Note: the PDK is modified. The flow below ran on IHP SG13G2 with a modified .lib file, in which the cells' delays, pin capacitances and power were randomly rescaled. The results are therefore not those of the original IHP SG13G2. The other PDK files (.lef, .gds, wire RC) are unchanged.

===== src/rtl/param_frame_aligner.sv =====
// param_frame_aligner: word-serial frame aligner for a receive stream.
// It hunts for a multi-word header and needs SYNC_FRAMES consecutive good
// headers to declare sync. In sync it reports each word's position in the
// frame, and it drops sync after LOSS_FRAMES consecutive bad headers.
// Optional build macro FA_HDR_ERR_CNT_EN adds a saturating counter of bad
// headers seen in sync. Without the macro, hdr_err_cnt is tied to zero.
`timescale 1ns/1ps
module param_frame_aligner #(
  parameter int                          DATA_W      = 8,
  parameter int                          HDR_LEN     = 2,
  parameter logic [HDR_LEN*DATA_W-1:0]   HDR_PATTERN = 16'hAFAA,
  parameter int                          FRAME_LEN   = 12,
  parameter int                          SYNC_FRAMES = 3,
  parameter int                          LOSS_FRAMES = 4,
  parameter int                          ERR_CNT_W   = 16
) (
  input  logic                         clk,
  input  logic                         reset,
  input  logic [DATA_W-1:0]            rx_data,
  input  logic                         rx_valid,
  output logic                         frame_detect,
  output logic [$clog2(FRAME_LEN)-1:0] fr_byte_position,
  output logic [1:0]                   sync_state,
  output logic                         sync_lost,
  output logic [ERR_CNT_W-1:0]         hdr_err_cnt
);

  localparam int POS_W  = $clog2(FRAME_LEN);
  localparam int GOOD_W = $clog2(SYNC_FRAMES + 1);
  localparam int MISS_W = $clog2(LOSS_FRAMES + 1);

  localparam logic [POS_W-1:0]  CHECK_POS   = POS_W'(HDR_LEN - 1);
  localparam logic [POS_W-1:0]  LAST_POS    = POS_W'(FRAME_LEN - 1);
  localparam logic [GOOD_W-1:0] GOOD_TARGET = GOOD_W'(SYNC_FRAMES);
  localparam logic [MISS_W-1:0] MISS_LIMIT  = MISS_W'(LOSS_FRAMES);

  typedef enum logic [1:0] {
    HUNT   = 2'b00,
    VERIFY = 2'b01,
    SYNC   = 2'b10
  } state_t;

  state_t             state, state_nxt;
  logic [POS_W-1:0]   pos, pos_nxt, pos_inc;
  logic [GOOD_W-1:0]  good_cnt, good_nxt;
  logic [MISS_W-1:0]  miss_cnt, miss_nxt;
  logic               lost_nxt;
  logic               hdr_match;
  logic               at_check;

  // The header window is the current word plus the previous HDR_LEN-1
  // accepted words, with the oldest word in the least-significant slice.
  // The word that drops out of the window never takes part in a comparison,
  // so only HDR_LEN-1 words of history are stored.
  if (HDR_LEN == 1) begin : g_no_hist
    assign hdr_match = (rx_data == HDR_PATTERN);
  end else begin : g_hist
    localparam int HIST_W = (HDR_LEN - 1) * DATA_W;
    logic [HIST_W-1:0]         hist;
    logic [HDR_LEN*DATA_W-1:0] window;

    assign window    = {rx_data, hist};
    assign hdr_match = (window == HDR_PATTERN);

    // Shift each accepted word into the history, discarding the oldest.
    // NOTE: sequential state uses non-blocking assignments so every flop samples pre-edge values.
    always_ff @(posedge clk or posedge reset) begin
      if (reset)         hist <= '0;
      else if (rx_valid) hist <= window[HDR_LEN*DATA_W-1 -: HIST_W];
    end
  end

  // Position of the incoming word, and whether it lands on the header check point.
  assign pos_inc  = (pos == LAST_POS) ? '0 : pos + POS_W'(1);
  assign at_check = (pos_inc == CHECK_POS);

  // State, position and counter registers. They only move on accepted words.
  always_ff @(posedge clk or posedge reset) begin
    if (reset) begin
      state     <= HUNT;
      pos       <= '0;
      good_cnt  <= '0;
      miss_cnt  <= '0;
      sync_lost <= 1'b0;
    end else begin
      state     <= state_nxt;
      pos       <= pos_nxt;
      good_cnt  <= good_nxt;
      miss_cnt  <= miss_nxt;
      sync_lost <= lost_nxt;
    end
  end

  // Next-state logic: hunt on every word, then verify and track only at the check point.
  always_comb begin
    // NOTE: every signal gets a default first, so no path leaves one unassigned (no latch).
    state_nxt = state;
    pos_nxt   = pos;
    good_nxt  = good_cnt;
    miss_nxt  = miss_cnt;
    lost_nxt  = 1'b0;
    if (rx_valid) begin
      unique case (state)
        HUNT: begin
          pos_nxt = '0;
          if (hdr_match) begin
            pos_nxt   = CHECK_POS;
            good_nxt  = GOOD_W'(1);
            miss_nxt  = '0;
            state_nxt = (SYNC_FRAMES == 1) ? SYNC : VERIFY;
          end
        end
        VERIFY: begin
          pos_nxt = pos_inc;
          if (at_check) begin
            if (hdr_match) begin
              good_nxt = good_cnt + GOOD_W'(1);
              if (good_cnt + GOOD_W'(1) == GOOD_TARGET) begin
                state_nxt = SYNC;
                good_nxt  = '0;
                miss_nxt  = '0;
              end
            end else begin
              state_nxt = HUNT;
              good_nxt  = '0;
              pos_nxt   = '0;
            end
          end
        end
        SYNC: begin
          pos_nxt = pos_inc;
          if (at_check) begin
            if (hdr_match) begin
              miss_nxt = '0;
            end else if (miss_cnt + MISS_W'(1) == MISS_LIMIT) begin
              // Last allowed miss: give up the phase and resume hunting.
              state_nxt = HUNT;
              pos_nxt   = '0;
              miss_nxt  = '0;
              lost_nxt  = 1'b1;
            end else begin
              miss_nxt = miss_cnt + MISS_W'(1);
            end
          end
        end
        default: begin
          state_nxt = HUNT;
          pos_nxt   = '0;
        end
      endcase
    end
  end

  assign frame_detect     = (state == SYNC);
  assign fr_byte_position = pos;
  assign sync_state       = state;

`ifdef FA_HDR_ERR_CNT_EN
  logic sync_miss;
  assign sync_miss = rx_valid && (state == SYNC) && at_check && !hdr_match;

  // Saturating count of bad headers seen in sync. Only reset clears it.
  always_ff @(posedge clk or posedge reset) begin
    if (reset)                             hdr_err_cnt <= '0;
    else if (sync_miss && !(&hdr_err_cnt)) hdr_err_cnt <= hdr_err_cnt + ERR_CNT_W'(1);
  end
`else
  assign hdr_err_cnt = '0;
`endif

endmodule


===== config.mk =====
export PLATFORM = ihp-sg13g2
export DESIGN_NAME = param_frame_aligner
export DESIGN_NICKNAME = d
export VERILOG_FILES = /design/src/rtl/param_frame_aligner.sv
export SDC_FILE = /design/constraint.sdc
export NUM_CORES = 1
export LEC_CHECK = 0
export CAP_MARGIN = 40
export CORE_AREA = 20 20 83 86
export CTS_CLUSTER_SIZE = 8
export DETAILED_ROUTE_END_ITERATION = 8
export DIE_AREA = 0 0 103 106
export DONT_BUFFER_PORTS = 1
export HOLD_SLACK_MARGIN = 0.06
export LIB_FILES = /design/modified/sg13g2_stdcell_typ_1p20V_25C.lib
export PLACE_DENSITY = 0.72
export REMOVE_ABC_BUFFERS = 1
export SLEW_MARGIN = 15
export SYNTH_ARGS = -nofsm -noshare
export SYNTH_HDL_FRONTEND = slang
export SYNTH_SLANG_ARGS = --single-unit
export TNS_END_PERCENT = 100

===== constraint.sdc =====
create_clock -name clk -period 0.9 [get_ports clk]
set_clock_uncertainty 0.15 [all_clocks]
set_input_delay 0.18 -clock clk [delete_from_list [all_inputs] [get_ports clk]]
set_output_delay 0.18 -clock clk [all_outputs]
set_load 0.03 [all_outputs]

===== ihp-sg13g2_excerpts/config.mk =====
# Some lines of ihp-sg13g2/config.mk
# A value set with ?= is a default, which the design's own settings replace.
export DONT_USE_CELLS += \
sg13g2_lgcp_1 \
sg13g2_sighold \
sg13g2_slgcp_1 \
sg13g2_dfrbp_2
export IO_PLACER_V ?= Metal2
export IO_PLACER_H ?= Metal3
export MIN_ROUTING_LAYER    ?= Metal2
export MAX_ROUTING_LAYER    ?= Metal5

===== ihp-sg13g2_excerpts/tech.lef =====
# Some lines of ihp-sg13g2/lef/sg13g2_tech.lef
LAYER Metal2
  TYPE ROUTING ;
  DIRECTION VERTICAL ;
  PITCH 0.48 ;
  WIDTH 0.20 ;
END Metal2
LAYER Metal3
  TYPE ROUTING ;
  DIRECTION HORIZONTAL ;
  PITCH 0.42 ;
  WIDTH 0.20 ;
END Metal3
LAYER Metal4
  TYPE ROUTING ;
  DIRECTION VERTICAL ;
  PITCH 0.48 ;
  WIDTH 0.20 ;
END Metal4
LAYER Metal5
  TYPE ROUTING ;
  DIRECTION HORIZONTAL ;
  PITCH 0.42 ;
  WIDTH 0.20 ;
END Metal5
# Some lines of ihp-sg13g2/lef/sg13g2_stdcell.lef
SITE CoreSite
  CLASS CORE ;
  SIZE 0.48 BY 3.78 ;
END CoreSite

===== ihp-sg13g2_excerpts/setRC.tcl =====
# Some lines of ihp-sg13g2/setRC.tcl
# kohm/um and pF/um, for estimates until the routed wires are extracted.
set_layer_rc -layer Metal2 -resistance 2.53519E-03 -capacitance 1.69121E-04
set_layer_rc -layer Metal3 -resistance 1.54329E-03 -capacitance 1.82832E-04
set_layer_rc -layer Metal4 -resistance 6.31424E-04 -capacitance 1.66454E-04
set_layer_rc -layer Metal5 -resistance 6.84051E-04 -capacitance 8.57431E-05
set_wire_rc -signal -resistance 2.07259E-03 -capacitance 1.73072E-04
set_wire_rc -clock -resistance 2.48603E-03 -capacitance 1.44812E-04

===== ihp-sg13g2_excerpts/modified/cells.lib =====
/* modified .lib: these are not the original PDK's values */
/* An excerpt, not the whole library; the values are the modified ones that the flow read. It holds,
   for a selection of cell families, the type with the most total area after synthesis of run 1.
   Some cells of the worst setup path after synthesis of run 1 are included. Some of that path's
   arcs have their delay table, with only the index points near the path's slews and loads. Of an
   arc's conditions, only those that set its delay on the path are kept. The other tables are
   samples, cut to their first index points. Other cells, attributes and tables are omitted. */
/* /design/modified/sg13g2_stdcell_typ_1p20V_25C.lib (modified) */
library (sg13g2_stdcell_typ_1p20V_25C) {
  delay_model : table_lookup;
  capacitive_load_unit (1,pf);
  leakage_power_unit : "1pW";
  time_unit : "1ns";
  voltage_unit : "1V";
  input_threshold_pct_fall : 50;
  input_threshold_pct_rise : 50;
  nom_voltage : 1.2;
  output_threshold_pct_fall : 50;
  output_threshold_pct_rise : 50;
  slew_lower_threshold_pct_fall : 20;
  slew_lower_threshold_pct_rise : 20;
  slew_upper_threshold_pct_fall : 80;
  slew_upper_threshold_pct_rise : 80;
  power_lut_template (POWER_7x7ds1) {
    variable_1 : input_transition_time;
    variable_2 : total_output_net_capacitance;
  }
  lu_table_template (TIMING_DELAY_7x7ds1) {
    variable_1 : input_net_transition;
    variable_2 : total_output_net_capacitance;
  }
  power_lut_template (passive_POWER_7x1ds1) {
    variable_1 : input_transition_time;
  }
  cell (sg13g2_a21oi_1) {
    area : 9.072;
    cell_leakage_power : 195.756;
    pin (Y) {
      direction : "output";
      function : "!((A1*A2)+B1)";
      max_capacitance : 0.3;
      timing () {
        related_pin : "A1";
        timing_sense : negative_unate;
        timing_type : combinational;
        cell_rise (TIMING_DELAY_7x7ds1) {
          index_1 ("0.0186, 0.0966");
          index_2 ("0.001, 0.0234");
          values ( \
            "0.0375282, 0.142962", \
            "0.0581182, 0.16893" \
          );
        }
      }
    }
    pin (A1) {
      direction : "input";
      capacitance : 0.00298378;
    }
    pin (A2) {
      direction : "input";
      capacitance : 0.003019;
    }
    pin (B1) {
      direction : "input";
      capacitance : 0.00284951;
    }
  }
  cell (sg13g2_and4_1) {
    area : 14.5152;
    cell_leakage_power : 224.825;
    pin (X) {
      direction : "output";
      function : "(A*B*C*D)";
      max_capacitance : 0.3;
      timing () {
        related_pin : "A";
        timing_sense : positive_unate;
        timing_type : combinational;
        cell_rise (TIMING_DELAY_7x7ds1) {
          index_1 ("0.0186, 0.0966, 0.174");
          index_2 ("0.001, 0.0234");
          values ( \
            "0.0728211, 0.125856", \
            "0.0920704, 0.145544", \
            "0.107792, 0.161853" \
          );
        }
      }
    }
    pin (A) {
      direction : "input";
      capacitance : 0.00239347;
    }
    pin (B) {
      direction : "input";
      capacitance : 0.00252075;
    }
    pin (C) {
      direction : "input";
      capacitance : 0.0025161;
    }
    pin (D) {
      direction : "input";
      capacitance : 0.00252414;
    }
  }
  cell (sg13g2_buf_1) {
    area : 7.2576;
    cell_leakage_power : 137.896;
    pin (X) {
      direction : "output";
      function : "A";
      max_capacitance : 0.3;
      internal_power () {
        related_pin : "A";
        rise_power (POWER_7x7ds1) {
          index_1 ("0.0186, 0.0966");
          index_2 ("0.001, 0.0234");
          values ( \
            "0.00674302, 0.00722682", \
            "0.0064228, 0.00681935" \
          );
        }
      }
    }
    pin (A) {
      direction : "input";
      capacitance : 0.00264817;
    }
  }
  cell (sg13g2_buf_2) {
    area : 9.072;
    pin (X) {
      direction : "output";
      function : "A";
      max_capacitance : 0.6;
      timing () {
        related_pin : "A";
        timing_sense : positive_unate;
        timing_type : combinational;
        cell_fall (TIMING_DELAY_7x7ds1) {
          index_1 ("0.0186, 0.0966");
          index_2 ("0.001, 0.0468");
          values ( \
            "0.052501, 0.105408", \
            "0.0837027, 0.137728" \
          );
        }
      }
    }
    pin (A) {
      direction : "input";
      capacitance : 0.00306453;
    }
  }
  cell (sg13g2_dfrbpq_1) {
    area : 48.9888;
    cell_leakage_power : 908.718;
    pin (Q) {
      direction : "output";
      function : "IQ";
      max_capacitance : 0.3;
      timing () {
        related_pin : "CLK";
        timing_sense : non_unate;
        timing_type : rising_edge;
        cell_fall (TIMING_DELAY_7x7ds1) {
          index_1 ("0.0186, 0.0966");
          index_2 ("0.0234, 0.039");
          values ( \
            "0.144291, 0.168174", \
            "0.170329, 0.194306" \
          );
        }
      }
    }
    pin (CLK) {
      direction : "input";
      capacitance : 0.00254811;
      internal_power () {
        rise_power (passive_POWER_7x1ds1) {
          index_1 ("0.0186, 0.0966");
          values ( \
            "0.0165702, 0.0159907" \
          );
        }
      }
    }
    pin (D) {
      direction : "input";
      capacitance : 0.00130605;
    }
    pin (RESET_B) {
      direction : "input";
      capacitance : 0.00467973;
    }
    ff (IQ,IQN) {
      clear : "RESET_B'";
      clocked_on : "CLK";
      next_state : "D";
    }
  }
  cell (sg13g2_inv_1) {
    area : 5.4432;
    cell_leakage_power : 80.0141;
    pin (Y) {
      direction : "output";
      function : "!(A)";
      max_capacitance : 0.3;
      timing () {
        related_pin : "A";
        timing_sense : negative_unate;
        timing_type : combinational;
        cell_rise (TIMING_DELAY_7x7ds1) {
          index_1 ("0.0186, 0.0966, 0.174");
          index_2 ("0.001, 0.0234");
          values ( \
            "0.0119275, 0.0492402", \
            "0.0231034, 0.0738798", \
            "0.0286864, 0.0933974" \
          );
        }
      }
    }
    pin (A) {
      direction : "input";
      capacitance : 0.00358431;
    }
  }
  cell (sg13g2_mux2_1) {
    area : 18.144;
    cell_leakage_power : 386.752;
    pin (X) {
      direction : "output";
      function : "(!S*A0)+(S*A1)";
      max_capacitance : 0.3;
      timing () {
        related_pin : "A0";
        timing_sense : positive_unate;
        timing_type : combinational;
        cell_rise (TIMING_DELAY_7x7ds1) {
          index_1 ("0.0186, 0.0966");
          index_2 ("0.001, 0.0234");
          values ( \
            "0.0451022, 0.0854183", \
            "0.0653764, 0.105882" \
          );
        }
      }
      internal_power () {
        related_pin : "S";
        rise_power (POWER_7x7ds1) {
          index_1 ("0.0186, 0.0966");
          index_2 ("0.001, 0.0234, 0.039");
          values ( \
            "0.00980291, 0.010214, 0.0102437", \
            "0.00970426, 0.0100945, 0.0101575" \
          );
        }
      }
    }
    pin (A0) {
      direction : "input";
      capacitance : 0.00283616;
    }
    pin (A1) {
      direction : "input";
      capacitance : 0.0029423;
    }
    pin (S) {
      direction : "input";
      capacitance : 0.00515132;
    }
  }
  cell (sg13g2_nand2_1) {
    area : 7.2576;
    cell_leakage_power : 106.432;
    pin (Y) {
      direction : "output";
      function : "!(A*B)";
      max_capacitance : 0.3;
      timing () {
        related_pin : "A";
        timing_sense : negative_unate;
        timing_type : combinational;
        cell_rise (TIMING_DELAY_7x7ds1) {
          index_1 ("0.0186, 0.0966");
          index_2 ("0.001, 0.0234, 0.039");
          values ( \
            "0.0156754, 0.0599336, 0.0897662", \
            "0.0301569, 0.089364, 0.120261" \
          );
        }
      }
    }
    pin (A) {
      direction : "input";
      capacitance : 0.00343426;
    }
    pin (B) {
      direction : "input";
      capacitance : 0.00354396;
    }
  }
  cell (sg13g2_nor2_1) {
    area : 7.2576;
    cell_leakage_power : 114.434;
    pin (Y) {
      direction : "output";
      function : "!(A+B)";
      max_capacitance : 0.3;
    }
    pin (A) {
      direction : "input";
      capacitance : 0.00307109;
    }
    pin (B) {
      direction : "input";
      capacitance : 0.00294825;
    }
  }
  cell (sg13g2_nor2b_1) {
    area : 9.072;
    pin (Y) {
      direction : "output";
      function : "!(A+!B_N)";
      max_capacitance : 0.3;
      timing () {
        related_pin : "A";
        timing_sense : negative_unate;
        timing_type : combinational;
        cell_rise (TIMING_DELAY_7x7ds1) {
          index_1 ("0.0186, 0.0966");
          index_2 ("0.0234, 0.039");
          values ( \
            "0.127747, 0.196275", \
            "0.154554, 0.223169" \
          );
        }
      }
    }
    pin (A) {
      direction : "input";
      capacitance : 0.00295271;
    }
    pin (B_N) {
      direction : "input";
      capacitance : 0.00228859;
    }
  }
  cell (sg13g2_o21ai_1) {
    area : 9.072;
    cell_leakage_power : 235.55;
    pin (Y) {
      direction : "output";
      function : "!((A1+A2)*B1)";
      max_capacitance : 0.3;
      timing () {
        related_pin : "B1";
        timing_sense : negative_unate;
        timing_type : combinational;
        when : "(!A1 * A2)";
        cell_fall (TIMING_DELAY_7x7ds1) {
          index_1 ("0.0966, 0.174, 0.3294, 0.6408");
          index_2 ("0.001, 0.0234, 0.039");
          values ( \
            "0.0318176, 0.102241, 0.142684", \
            "0.038661, 0.123168, 0.166355", \
            "0.0474167, 0.155438, 0.20601", \
            "0.0587094, 0.201981, 0.26628" \
          );
        }
      }
    }
    pin (A1) {
      direction : "input";
      capacitance : 0.00323669;
    }
    pin (A2) {
      direction : "input";
      capacitance : 0.00320698;
    }
    pin (B1) {
      direction : "input";
      capacitance : 0.00308124;
    }
  }
  cell (sg13g2_or2_1) {
    area : 9.072;
    pin (X) {
      direction : "output";
      function : "(A+B)";
      max_capacitance : 0.3;
      timing () {
        related_pin : "B";
        timing_sense : positive_unate;
        timing_type : combinational;
        cell_fall (TIMING_DELAY_7x7ds1) {
          index_1 ("0.0186, 0.0966, 0.174");
          index_2 ("0.001, 0.0234, 0.039");
          values ( \
            "0.0455886, 0.0799214, 0.098925", \
            "0.0625278, 0.0973191, 0.116495", \
            "0.0745418, 0.110136, 0.129436" \
          );
        }
      }
    }
    pin (A) {
      direction : "input";
      capacitance : 0.00259219;
    }
    pin (B) {
      direction : "input";
      capacitance : 0.00241198;
    }
  }
  cell (sg13g2_or4_1) {
    area : 14.5152;
    cell_leakage_power : 119.145;
    pin (X) {
      direction : "output";
      function : "(A+B+C+D)";
      max_capacitance : 0.3;
    }
    pin (A) {
      direction : "input";
      capacitance : 0.00271724;
    }
    pin (B) {
      direction : "input";
      capacitance : 0.00262201;
    }
    pin (C) {
      direction : "input";
      capacitance : 0.00258761;
    }
    pin (D) {
      direction : "input";
      capacitance : 0.0025014;
    }
  }
  cell (sg13g2_tielo) {
    area : 7.2576;
    cell_leakage_power : 108.176;
    pin (L_LO) {
      direction : "output";
      function : "0";
    }
  }
  cell (sg13g2_xnor2_1) {
    area : 14.5152;
    cell_leakage_power : 241.511;
    pin (Y) {
      direction : "output";
      function : "!(A^B)";
      max_capacitance : 0.3;
      timing () {
        related_pin : "A";
        timing_sense : non_unate;
        timing_type : combinational;
        cell_rise (TIMING_DELAY_7x7ds1) {
          index_1 ("0.0186, 0.0966, 0.174");
          index_2 ("0.001, 0.0234, 0.039");
          values ( \
            "0.0331816, 0.113713, 0.168572", \
            "0.0499821, 0.133336, 0.188416", \
            "0.0604188, 0.150284, 0.20584" \
          );
        }
      }
    }
    pin (A) {
      direction : "input";
      capacitance : 0.00640884;
    }
    pin (B) {
      direction : "input";
      capacitance : 0.00580067;
    }
  }
}

(results with the modified .lib)
Word-level counts from Yosys, hierarchy flattened
Cells that the tools add are included.

storage, ports and cells
  register bits after elaboration = 20
  input bits = 11
  word-level logic and storage cells = 63

operators by class
  add/sub/neg operators = 3
  reduce and logical (&&, ||, !) cells = 6
  mux-type cells = 33
  equality and inequality tests = 15

operators by type and width
  operator                                                                number
  4-bit two-way mux                                                       6
  3-bit two-way mux                                                       7
  2-bit two-way mux                                                       10
  16-bit equality test (second input constant)                            1
  7-bit AND reduction                                                     2
  4-bit case mux with 3 select lines                                      1
  2-bit != test (second input constant)                                   5
  3-bit case mux with 3 select lines                                      1
  1-bit two-way mux                                                       6
  2-bit case mux with 3 select lines                                      1
  4-bit by 1-bit adder with 4-bit output (second input constant)          1
  2-bit equality test (second input constant)                             2
  4-bit by 1-bit equality test with 1-bit output (second input constant)  1
  4-bit equality test (second input constant)                             1
  2-bit by 1-bit != test with 1-bit output (second input constant)        2
  2-bit case mux with 2 select lines                                      1
  4-bit AND reduction                                                     1
  3-bit by 1-bit adder with 3-bit output (second input constant)          1
  3-bit equality test (second input constant)                             1
  3-bit != test (second input constant)                                   1
  3-bit nonzero test                                                      1
  2-bit by 1-bit adder with 2-bit output (second input constant)          1
  2-bit by 1-bit equality test with 1-bit output (second input constant)  1
  2-bit logical NOT                                                       1
  2-bit nonzero test                                                      1

Depth between registers and ports, before layout
Gate-level depths: netlist of run 1.

  depth in word-level cells = 7
  depth in mapped cells = 6
  mapped depth without buffers = 5

Worst setup path after synthesis of run 1
No wires, ideal clock.

  path type = register to register
  start = register state[0], in the netlist sync_state[0]
  end = register sync_lost
  arrival = 638 ps
  path slack = 27 ps
  period minus slack after synthesis = 873 ps
  buffers on the path = 1
  stages on the path, launching flop included = 6
  required time = 665 ps
  path through = dfrbpq_1 > buf_2 > nor2b_1 > o21ai_1 > or2_1 > nor3_1

between the ends
  cells in the longest elaborated chain, start to end = 3

ends and longest elaborated chain
  what                    line  RTL
  from (decl)             43    state_t state, state_nxt;
  from (signal assigned)  86    state <= state_nxt;
  2-bit equality test     --
  via frame_detect        21    output logic frame_detect,
  1-bit two-way mux       103   unique case (state)
  1-bit two-way mux       102   if (rx_valid) begin
  via lost_nxt            47    logic lost_nxt;
  to (signal assigned)    90    sync_lost <= lost_nxt;
  to (decl)               24    output logic sync_lost,

The timed path passes the listed nets, and every way through them passes these cells.
A chain may end at the register's enable or synchronous reset.

Worst setup path after layout of run 1
  start = register pos[3], in the netlist fr_byte_position[3]
  end = register good_cnt[0]

between the ends
  cells in the longest elaborated chain, start to end = 5
  elaborated cells on any way between the ends = 6
  classes of those cells = 1 x add/sub; 3 x eq/ne; 1 x mux; 1 x reduce/logical

ends and longest elaborated chain
  what                                                                           line  RTL
  from (decl)                                                                    44    logic [POS_W-1:0] pos, pos_nxt, pos_inc;
  from (signal assigned)                                                         87    pos <= pos_nxt;
  4-bit by 1-bit adder with 4-bit output or 4-bit equality test (tied branches)  74    assign pos_inc = (pos == LAST_POS) ? '0 : pos + POS_W'(1);
  4-bit two-way mux (*)                                                          74
  4-bit by 1-bit equality test with 1-bit output (*)                             75    assign at_check = (pos_inc == CHECK_POS);
  2-bit != test (no line) (*)                                                    --
  4-bit AND reduction (no line) (*)                                              --
  to (signal assigned)                                                           88    good_cnt <= good_nxt;
  to (decl)                                                                      45    logic [GOOD_W-1:0] good_cnt, good_nxt;

Every way passes the cells marked *; elsewhere a longest branch is shown, timed or not.

The excerpt's cells in the synthesized netlist of run 1
instances and area
  library cell      number  area (um^2)
  dfrbpq_1          20      979.8
  mux2_1            11      199.6
  buf_1             17      123.4
  o21ai_1           9       81.6
  nand2_1           8       58.1
  a21oi_1           6       54.4
  and4_1            3       43.5
  nor2_1            6       43.5
  nor2b_1           4       36.3
  inv_1             6       32.7
  or4_1             2       29.0
  buf_2             3       27.2
  xnor2_1           1       14.5
  or2_1             1       9.1
  tielo             1       7.3
  other types (12)  29      306.6
  all cells         127     2046.6

Slew, load and delay along the worst setup path after synthesis of run 1
No wires, ideal clock.

launch
  path type = register to register
  launch clock arrival = 0.0000 ns

arc by arc
  library cell  timing arc  transitions  input slew (ns)  fanout  load (pF)  arc delay (ns)
  dfrbpq_1      CLK->Q      rise->fall   0.0000           2       0.0330     0.1528
  buf_2         A->X        fall->fall   0.0740           9       0.0323     0.1114
  nor2b_1       A->Y        fall->rise   0.0533           3       0.0369     0.1989
  o21ai_1       B1->Y       rise->fall   0.2404           3       0.0074     0.0693
  or2_1         B->X        fall->fall   0.0560           2       0.0059     0.0612
  nor3_1        C->Y        fall->rise   0.0195           1       0.0013     0.0440

end of the path
  arrival = 0.6377 ns
  required time = 0.6647 ns
  path slack = 0.0270 ns

(results with the modified .lib)
==> impl_metrics.env, run 1 <==
export IMPL_status="finished with violations"
export IMPL_violations="negative hold slack"
export IMPL_rows=16
export IMPL_grt_max_degree=21
export IMPL_worst_ep_required_time_ns=0.83
export IMPL_grt_pass1_vias=989
export IMPL_antenna_found_initial=0
export IMPL_ys_seq_area_share_pct=47.9
export IMPL_dieArea_um2=10900
export IMPL_drt_iter0_markers=85
export IMPL_crit_fanout=6
export IMPL_cts_clk_slew_worst_paths_ns=0.05
export IMPL_path_cells="nor4_2 -> buf_2 -> buf_1 -> nand2_1 -> a21o_1 -> a22oi_1"
export IMPL_ys_seq_elements=20
export IMPL_r2r_cells=6
export IMPL_setup_viol=0
export IMPL_intPower_uw=2020
export IMPL_final_max_slew_viol_count=0
export IMPL_via_count=909
export IMPL_fin_area_um2=2360
export IMPL_p_leak_uw=0.179
export IMPL_critPathMaxStageDelay_ns=0.13
export IMPL_initial_core_util_pct=54.2
export IMPL_cp_start_kind="flop"
export IMPL_worst_setup_path_type="reg2reg"
export IMPL_gp_routability_congestion=0.539
export IMPL_power_per_cell_area_nw_per_um2=963
export IMPL_drc=0
export IMPL_placed_area_um2=2120
export IMPL_peakVddDrop_v=0.0165
export IMPL_min_period_ns=0.869
export IMPL_grt_overflow_total=0
export IMPL_ant_nets=0
export IMPL_grt_pass1_wl_um=6340
export IMPL_placed_cells=138
export IMPL_wire_per_inst_um=25.4
export IMPL_post_route_period_util_pct=96.6
export IMPL_p_switching_uw=257
export IMPL_pwr_share_clk_pct=13.3
export IMPL_p_comb_share_pct=5.9
export IMPL_finalHoldViolCount=14
export IMPL_avgSynthCellArea_um2=16.1
export IMPL_r2r_end="good_cnt[0]$_DFFE_PP0P_"
export IMPL_finalPower_uw=2270
export IMPL_cp_end_kind="flop"
export IMPL_die_h_um=106
export IMPL_cts_tree="done"
export IMPL_r2r_slack_ns=0.03
export IMPL_viasPerCell=5.90
export IMPL_final_cells=154
export IMPL_hold_class="in2reg"
export IMPL_cts_hold_buf=10
export IMPL_top_layer="Metal4"
export IMPL_clock_path_buffers=2
export IMPL_wl_metal4_um=99
export IMPL_crit_end="good_cnt[0]$_DFFE_PP0P_"
export IMPL_arrival_ns=0.80
export IMPL_drt_metal2_wl_um=2100
export IMPL_timing_final_ws_setup_ns=0.0307
export IMPL_port_buffers=0
export IMPL_ys_types=27
export IMPL_tightestPinTransition_ns=0.209
export IMPL_root_buffer="buf_2"
export IMPL_final_nets=167
export IMPL_drive_gt1_share_pct=11.0
export IMPL_ys_flop_type="dfrbpq_1"
export IMPL_tap_cells=0
export IMPL_startpoint="fr_byte_position[3]$_DFFE_PP0P_"
export IMPL_clock_fmax_mhz=1150
export IMPL_final_common_cell="dfrbpq_1"
export IMPL_syn_cell_area_um2=2050
export IMPL_diodes=0
export IMPL_areaGrowthSynthToFinish_pct=15.4
export IMPL_holdPathStages=1
export IMPL_maxCapViolCount=0
export IMPL_mostFrequentLayoutCells="17 x dfrbpq_1, 16 x tielo, 14 x buf_1"
export IMPL_clock_latency_ns=0.16
export IMPL_cts_buffers=5
export IMPL_reg2reg_from="fr_byte_position[3]$_DFFE_PP0P_"
export IMPL_htree_num_levels=2
export IMPL_metal3WireLength_um=1720
export IMPL_p_sw_share_pct=11.3
export IMPL_die_w_um=103
export IMPL_yosys_warnings=1
export IMPL_dr_pass1_iters=4
export IMPL_place_hpwl_um=2980
export IMPL_p_seq_share_pct=80.8
export IMPL_wl_um=3920
export IMPL_synth_cells=127
export IMPL_pin_count=35
export IMPL_rsz0062_at_grt="true"
export IMPL_hold_start="rx_valid"
export IMPL_relSlewSlack_pct=91.7
export IMPL_drv_fanout=0
export IMPL_cts_sinks=20
export IMPL_slowest_stage="dfrbpq_2"
export IMPL_hold_slack_ns=-0.0800
export IMPL_post_place_ws_ns=0.00269
export IMPL_core_area_um2=3770
export IMPL_grt_usage_pct=5.38
==> worst max-delay path: cells and delay by family (launching register included) <==
| kind | cells | cell delay [ns] |
|---|---|---|
| buf+inv | 2 | 0.19 |
| simple gates | 2 | 0.13 |
| flops | 1 | 0.13 |
| compound gates | 2 | 0.17 |
==> stage by stage <==
| step | utilization [%] | setup TNS (ns) |
|---|---|---|
| after detailed placement | 56.3 | 0 |
| final | 62.6 | 0 |
| after floorplan | - | 0 |
| after global placement | 56.3 | 0 |
| after global routing | 62.6 | -0.00502 |
| after CTS | 62.2 | 0 |
==> how the worst min path moves through the flow <==
| stage | endpoint | slack (ns) |
|---|---|---|
| after floorplan | sync_lost$_DFF_PP0_ | 0.01 |
| after global routing | sync_state[1]$_DFFE_PP0P_ | -0.09 |
| after detailed placement | sync_lost$_DFF_PP0_ | 0.02 |
| final | sync_state[1]$_DFFE_PP0P_ | -0.08 |
| after CTS | sync_state[1]$_DFFE_PP0P_ | -0.08 |
| after global placement | sync_lost$_DFF_PP0_ | 0.02 |
==> per-layer routing <==
metal | vias to the layer above | track usage, %
Metal5 | - | 0
Metal4 | 0 | 0.0460
Metal3 | 20 | 8.39
Metal2 | 408 | 13.9
Metal1 | 481 | -
==> state kept, by name, indices dropped and copies added, names as in the netlist <==
name and count:
fr_byte_position 4, sync_state 2, miss_cnt 3, sync_lost 1, good_cnt 2, g_hist.hist 8
==> timing repair <==
action,in CTS,in global routing
setup buffers,1,0
pin swaps,1,6
endpoints found under the hold margin,21,19
endpoints found under the setup margin,3,4
resized for setup,1,6
==> cell usage after synthesis (all sizes together), types with 2 or more instances <==
cell type	count	area, um^2
inv	6	32.7
nand2	9	68.9
nand4	5	54.4
dfrbpq	20	980
nand3	4	36.3
nor2	6	43.5
and4	3	43.5
nor2b	4	36.3
o21ai	9	81.6
nor4	2	32.7
a21oi	6	54.4
a22oi	2	21.7
a21o	2	25.4
and2	3	27.2
or4	2	29.0
nand2b	5	45.4
mux2	11	200
buf	20	151
nor3	3	27.2
==> area by class of cell <==
type | count | area [um^2]
fillers | 195 | 1410
flip-flops and latches | 20 | 985
multi-input cells | 80 | 891
repair buffers | 27 | 292
tie cells | 16 | 116
clock buffers | 5 | 45.4
inverters | 6 | 32.7
==> kinds of logic (layout without fill, tap and decap cells) <==
logic type | after synthesis | after routing | share of synthesized area, %
flops | 20 | 20 | 47.9
other cells | 1 | 16 | 0.355
xor+xnor | 1 | 1 | 0.709
buf+inv | 26 | 38 | 8.95
simple gates | 49 | 49 | 23.4
compound gates | 19 | 19 | 8.95
mux | 11 | 11 | 9.75
==> power groups by stage <==
| stage | Clock (uW) | Sequential, uW | Combinational (uW) |
|---|---|---|---|
| 2_1_floorplan | 0 | 1850 | 85.8 |
| 3_3_place_gp | 0 | 1860 | 95.0 |
| 3_5_place_dp | 0 | 1860 | 96.3 |
| 4_1_cts | 310 | 1830 | 128 |
| 5_1_grt | 341 | 1840 | 146 |
| 6_report | 303 | 1840 | 134 |
No activity file was read; power rests on OpenSTA's default activity.
==> run 2: changes to the inputs <==
Settings changed: RECOVER_POWER from default to 100.
(results with the modified .lib)
==> run 2 against run 1 <==
Net effect:
- the flow still finishes with violations (negative hold slack)
- design area about the same
- largest cell class unchanged
- non-clock buffer count unchanged
- total power barely moved
- global-route usage stayed put
- critical path depth unchanged
- fmax barely moved
==> impl_metrics.env, run 2 (same netlist as run 1, synthesis figures left out) <==
export IMPL_status="finished with violations"
export IMPL_violations="negative hold slack"
export IMPL_pin_count=35
export IMPL_clock_path_buffers=2
export IMPL_drt_iter0_markers=86
export IMPL_wire_per_inst_um=25.4
export IMPL_cp_start_kind="flop"
export IMPL_cts_hold_buf=10
export IMPL_wl_um=3920
export IMPL_setup_viol=0
export IMPL_grt_max_degree=21
export IMPL_hold_class="in2reg"
export IMPL_peakVddDrop_v=0.0165
export IMPL_rsz0062_at_grt="true"
export IMPL_cts_sinks=20
export IMPL_largest_reg_flops=8
export IMPL_ant_nets=0
export IMPL_final_nets=167
export IMPL_final_max_slew_viol_count=0
export IMPL_root_buffer="buf_2"
export IMPL_areaGrowthSynthToFinish_pct=15.3
export IMPL_min_period_ns=0.870
export IMPL_htree_num_levels=2
export IMPL_tightestPinTransition_ns=0.208
export IMPL_cts_tree="done"
export IMPL_p_leak_uw=0.179
export IMPL_finalPower_uw=2270
export IMPL_drive_gt1_share_pct=10.4
export IMPL_viasPerCell=5.95
export IMPL_drc=0
export IMPL_finalHoldViolCount=14
export IMPL_die_h_um=106
export IMPL_drv_fanout=0
export IMPL_r2r_slack_ns=0.03
export IMPL_gp_routability_congestion=0.539
export IMPL_maxCapViolCount=0
export IMPL_mostFrequentLayoutCells="17 x dfrbpq_1, 16 x tielo, 15 x buf_1"
export IMPL_dieArea_um2=10900
export IMPL_placed_area_um2=2120
export IMPL_cp_end_kind="flop"
export IMPL_core_area_um2=3770
export IMPL_grt_pass1_vias=989
export IMPL_placed_cells=138
export IMPL_crit_fanout=6
export IMPL_worst_ep_required_time_ns=0.83
export IMPL_cts_clk_slew_worst_paths_ns=0.05
export IMPL_dr_pass1_iters=4
export IMPL_fill_cells=195
export IMPL_initial_core_util_pct=54.2
export IMPL_crit_family="buffers and inverters"
export IMPL_power_per_cell_area_nw_per_um2=963
export IMPL_place_hpwl_um=2980
export IMPL_grt_pass1_wl_um=6340
export IMPL_antenna_found_initial=0
export IMPL_cts_buffers=5
export IMPL_port_buffers=0
export IMPL_final_cells=154
export IMPL_tns_ns=0
export IMPL_rows=16
export IMPL_clock_latency_ns=0.16
export IMPL_via_count=916
export IMPL_arrival_ns=0.80
export IMPL_tap_cells=0
export IMPL_hold_slack_ns=-0.0800
export IMPL_slowest_stage="dfrbpq_2"
export IMPL_diodes=0
export IMPL_final_common_cell="dfrbpq_1"
export IMPL_grt_usage_pct=5.38
export IMPL_clock_fmax_mhz=1150
export IMPL_critPathMaxStageDelay_ns=0.13
export IMPL_grt_overflow_total=0
export IMPL_post_route_period_util_pct=96.7
export IMPL_die_w_um=103
export IMPL_worst_setup_path_type="reg2reg"
export IMPL_fin_area_um2=2360
export IMPL_relSlewSlack_pct=91.7
export IMPL_path_cells="nor4_2 -> buf_2 -> buf_1 -> nand2_1 -> a21o_1 -> a22oi_1"
export IMPL_path_buf_inv=2
export IMPL_regMostFlops="g_hist.hist"
run 2: layout make-up:
cell class | instances | area (um^2) | share of cell area, %
repair buffers | 27 | 290 | 12.3
tie cells | 16 | 116 | 4.92
flip-flops and latches | 20 | 985 | 41.7
multi-input cells | 80 | 891 | 37.7
clock buffers | 5 | 45.4 | 1.92
inverters | 6 | 32.7 | 1.38
run 2: final timing paths:
path | from | cells after the start | to
worst min-delay path | rx_valid | 1 | sync_state[1]$_DFFE_PP0P_
min in group asynchronous | reset | 2 | g_hist.hist[1]$_DFFE_PP0P_
worst max register to register | fr_byte_position[3]$_DFFE_PP0P_ | 6 | good_cnt[0]$_DFFE_PP0P_
max in group asynchronous | reset | 3 | g_hist.hist[2]$_DFFE_PP0P_
worst min register to register | miss_cnt[2]$_DFFE_PP0P_ | 1 | sync_lost$_DFF_PP0_
worst max-delay path | fr_byte_position[3]$_DFFE_PP0P_ | 6 | good_cnt[0]$_DFFE_PP0P_
run 2: per-stage QoR:
step | worst slack [ns] | utilization (%)
2_1_floorplan | 0.000342 | -
3_3_place_gp | 0.0294 | 56.3
3_5_place_dp | 0.00269 | 56.3
4_1_cts | 0.0314 | 62.2
5_1_grt | -0.00502 | 62.5
6_report | 0.0301 | 62.5
run 2: layer usage:
| layer | global-route usage [%] | wire length, um |
|---|---|---|
| Metal5 | 0 | 0 |
| Metal2 | 13.9 | 2090 |
| Metal3 | 8.39 | 1730 |
| Metal4 | 0.0460 | 100 |
run 2: power by group:
| group | internal (uW) | switching, uW | total (uW) |
|---|---|---|---|
| Sequential | 1820 | 12.8 | 1840 |
| Combinational | 62.4 | 71.1 | 134 |
| Clock | 130 | 173 | 304 |
run 2: timing repair:
action                                 in CTS  in global routing
setup buffers                               1                  0
setup endpoints to repair                   3                  4
gates resized for setup                     1                  6
endpoints found under the hold margin      21                 19
pin swaps                                   1                  6
==> run 3: changes to the inputs <==
==> constraint.sdc (replaced) <==
create_clock -name clk -period 0.9 [get_ports clk]
set_clock_uncertainty 0.15 [all_clocks]
set_input_delay 0.09 -clock clk [delete_from_list [all_inputs] [get_ports clk]]
set_output_delay 0.09 -clock clk [all_outputs]
set_load 0.03 [all_outputs]
(results with the modified .lib)
==> run 3 against run 2 <==
Net effect:
- the flow still finishes with violations (negative hold slack)
- wire length down 1.9%
- flip-flop and latch count unchanged
- critical path type is now in2reg
- via count down 0.66%
- count of clock-buffer cells in the layout unchanged
- non-clock buffer count down 1
- highest routed layer unchanged
- critical endpoint is now g_hist.hist[2]$_DFFE_PP0P_
- sequential share of layout area down 0.12 points
- final cell count down 0.65%
- critical path depth down 3
- sequential power about the same
- core utilization about the same
==> impl_metrics.env, run 3 (same netlist as run 1, synthesis figures left out) <==
export IMPL_post_route_period_util_pct=99.4
export IMPL_crit_top_cell="dlygate4sd3_1"
export IMPL_relSlewSlack_pct=92.8
export IMPL_hold_slack_ns=-0.155
export IMPL_final_nets=166
export IMPL_cts_buffers=5
export IMPL_hold_class="in2reg"
export IMPL_rsz0062_at_grt="false"
export IMPL_post_place_ws_ns=0.0367
export IMPL_diodes=0
export IMPL_worst_setup_path_type="in2reg"
export IMPL_clock_fmax_mhz=1120
export IMPL_grt_overflow_total=0
export IMPL_drt_metal2_wl_um=2050
export IMPL_peakVddDrop_v=0.00713
export IMPL_cts_tree="done"
export IMPL_port_buffers=0
export IMPL_htree_num_levels=2
export IMPL_die_h_um=106
export IMPL_final_common_cell="dfrbpq_1"
export IMPL_finalHoldViolCount=12
export IMPL_cp_end_kind="flop"
export IMPL_grt_usage_pct=5.14
export IMPL_path_buf_inv=2
export IMPL_grt_max_degree=21
export IMPL_cp_start_kind="input pin"
export IMPL_drt_iter0_markers=81
export IMPL_path_cells="dlygate4sd3_1 -> mux2_1 -> dlygate4sd3_1"
export IMPL_setup_viol=0
export IMPL_tightestPinTransition_ns=0.181
export IMPL_gp_routability_congestion=0.547
export IMPL_cts_clk_slew_worst_paths_ns=0.04
export IMPL_tap_cells=0
export IMPL_clock_latency_ns=0.16
export IMPL_clock_path_buffers=2
export IMPL_drv_fanout=0
export IMPL_pin_count=35
export IMPL_power_per_cell_area_nw_per_um2=973
export IMPL_regMostFlops="g_hist.hist"
export IMPL_tns_ns=0
export IMPL_crit_family="buffers and inverters"
export IMPL_core_area_um2=3770
export IMPL_slowest_stage="dlygate4sd3_1"
export IMPL_dieArea_um2=10900
export IMPL_crit_fanout=3
export IMPL_initial_core_util_pct=54.2
export IMPL_die_w_um=103
export IMPL_arrival_ns=0.82
export IMPL_placed_area_um2=2100
export IMPL_drive_gt1_share_pct=8.50
export IMPL_maxCapViolCount=0
export IMPL_violations="negative hold slack"
export IMPL_wl_metal4_um=128
export IMPL_status="finished with violations"
export IMPL_critPathMaxStageDelay_ns=0.33
export IMPL_fin_area_um2=2360
export IMPL_areaGrowthSynthToFinish_pct=15.2
export IMPL_metal3WireLength_um=1660
export IMPL_final_cells=153
export IMPL_grt_pass1_vias=929
export IMPL_place_hpwl_um=2890
export IMPL_drc=0
export IMPL_cts_sinks=20
export IMPL_ant_nets=0
export IMPL_dr_pass1_iters=4
export IMPL_final_max_slew_viol_count=0
export IMPL_mostFrequentLayoutCells="19 x dfrbpq_1, 16 x tielo, 11 x mux2_1, 11 x dlygate4sd3_1, 10 x buf_1"
export IMPL_wl_um=3840
export IMPL_worst_ep_required_time_ns=0.83
export IMPL_min_period_ns=0.895
export IMPL_largest_reg_flops=8
export IMPL_root_buffer="buf_2"
export IMPL_rows=16
export IMPL_timing_final_ws_setup_ns=0.00496
export IMPL_wire_per_inst_um=25.1
export IMPL_via_count=910
export IMPL_placed_cells=134
export IMPL_antenna_found_initial=0
export IMPL_p_leak_uw=0.177
export IMPL_grt_pass1_wl_um=5950
export IMPL_viasPerCell=5.95
export IMPL_cts_hold_buf=12
run 3: cell count changes in the layout (fill, tap and decap cells not counted), sizes merged:
cell         change
buf              -3
dlygate4sd2      +1
dlygate4sd3      +1
run 3: layer usage:
layer | vias to the layer above | part of all wire, % | track usage [%]
Metal1 | 476 | - | -
Metal2 | 409 | 53 | 13.1
Metal3 | 25 | 43 | 8.10
Metal4 | 0 | 3.3 | 0.184
Metal5 | - | 0 | 0
run 3: repair_timing:
action,4_1_cts,5_1_grt
endpoints found under the setup margin,1,7
pin swaps,1,9
endpoints found under the hold margin,24,12
gates resized for setup,0,6
setup buffers,2,0
run 3: final timing paths:
path | startpoint | end | slack, ns | depth (start not counted)
worst min register to register | miss_cnt[2]$_DFFE_PP0P_ | sync_lost$_DFF_PP0_ | 0.03 | 1
worst max register to register | fr_byte_position[3]$_DFFE_PP0P_ | sync_state[1]$_DFFE_PP0P_ | 0.03 | 6
worst min-delay path | rx_valid | sync_state[1]$_DFFE_PP0P_ | -0.16 | 1
min in group asynchronous | reset | g_hist.hist[1]$_DFFE_PP0P_ | 0.24 | 2
max in group asynchronous | reset | miss_cnt[1]$_DFFE_PP0P_ | 0.14 | 3
worst max-delay path | rx_data[2] | g_hist.hist[2]$_DFFE_PP0P_ | 0.005 | 3
run 3: layout make-up:
type                       instances  area [um^2]
timing repair buffer              26          303
inverter                           6         32.7
multi-input combinational         80          880
tie                               16          116
fill                             199         1420
clock buffer                       5         45.4
sequential                        20          982
run 3: worst register-to-register path, stage delays in order (launching register included):
cell and delay (ns):
dfrbpq_1 0.13, nor4_2 0.10, buf_2 0.11, nand2_1 0.10, nor2_1 0.07, a21oi_1 0.07
a21oi_1 0.06
run 3: power by group:
group	internal (uW)	switching (uW)
Sequential	1820	12.2
Clock	130	170
Combinational	84.1	73.9
Total	2040	256
run 3: metrics by stage:
step	total power [uW]	util, %	hold WS (ns)
global placement	1950	55.5	0.00985
floorplan	1940	-	-0.00795
CTS	2300	62.4	-0.159
detailed placement	1950	55.5	0.0151
global route	2350	62.5	-0.168
finish	2290	62.5	-0.155
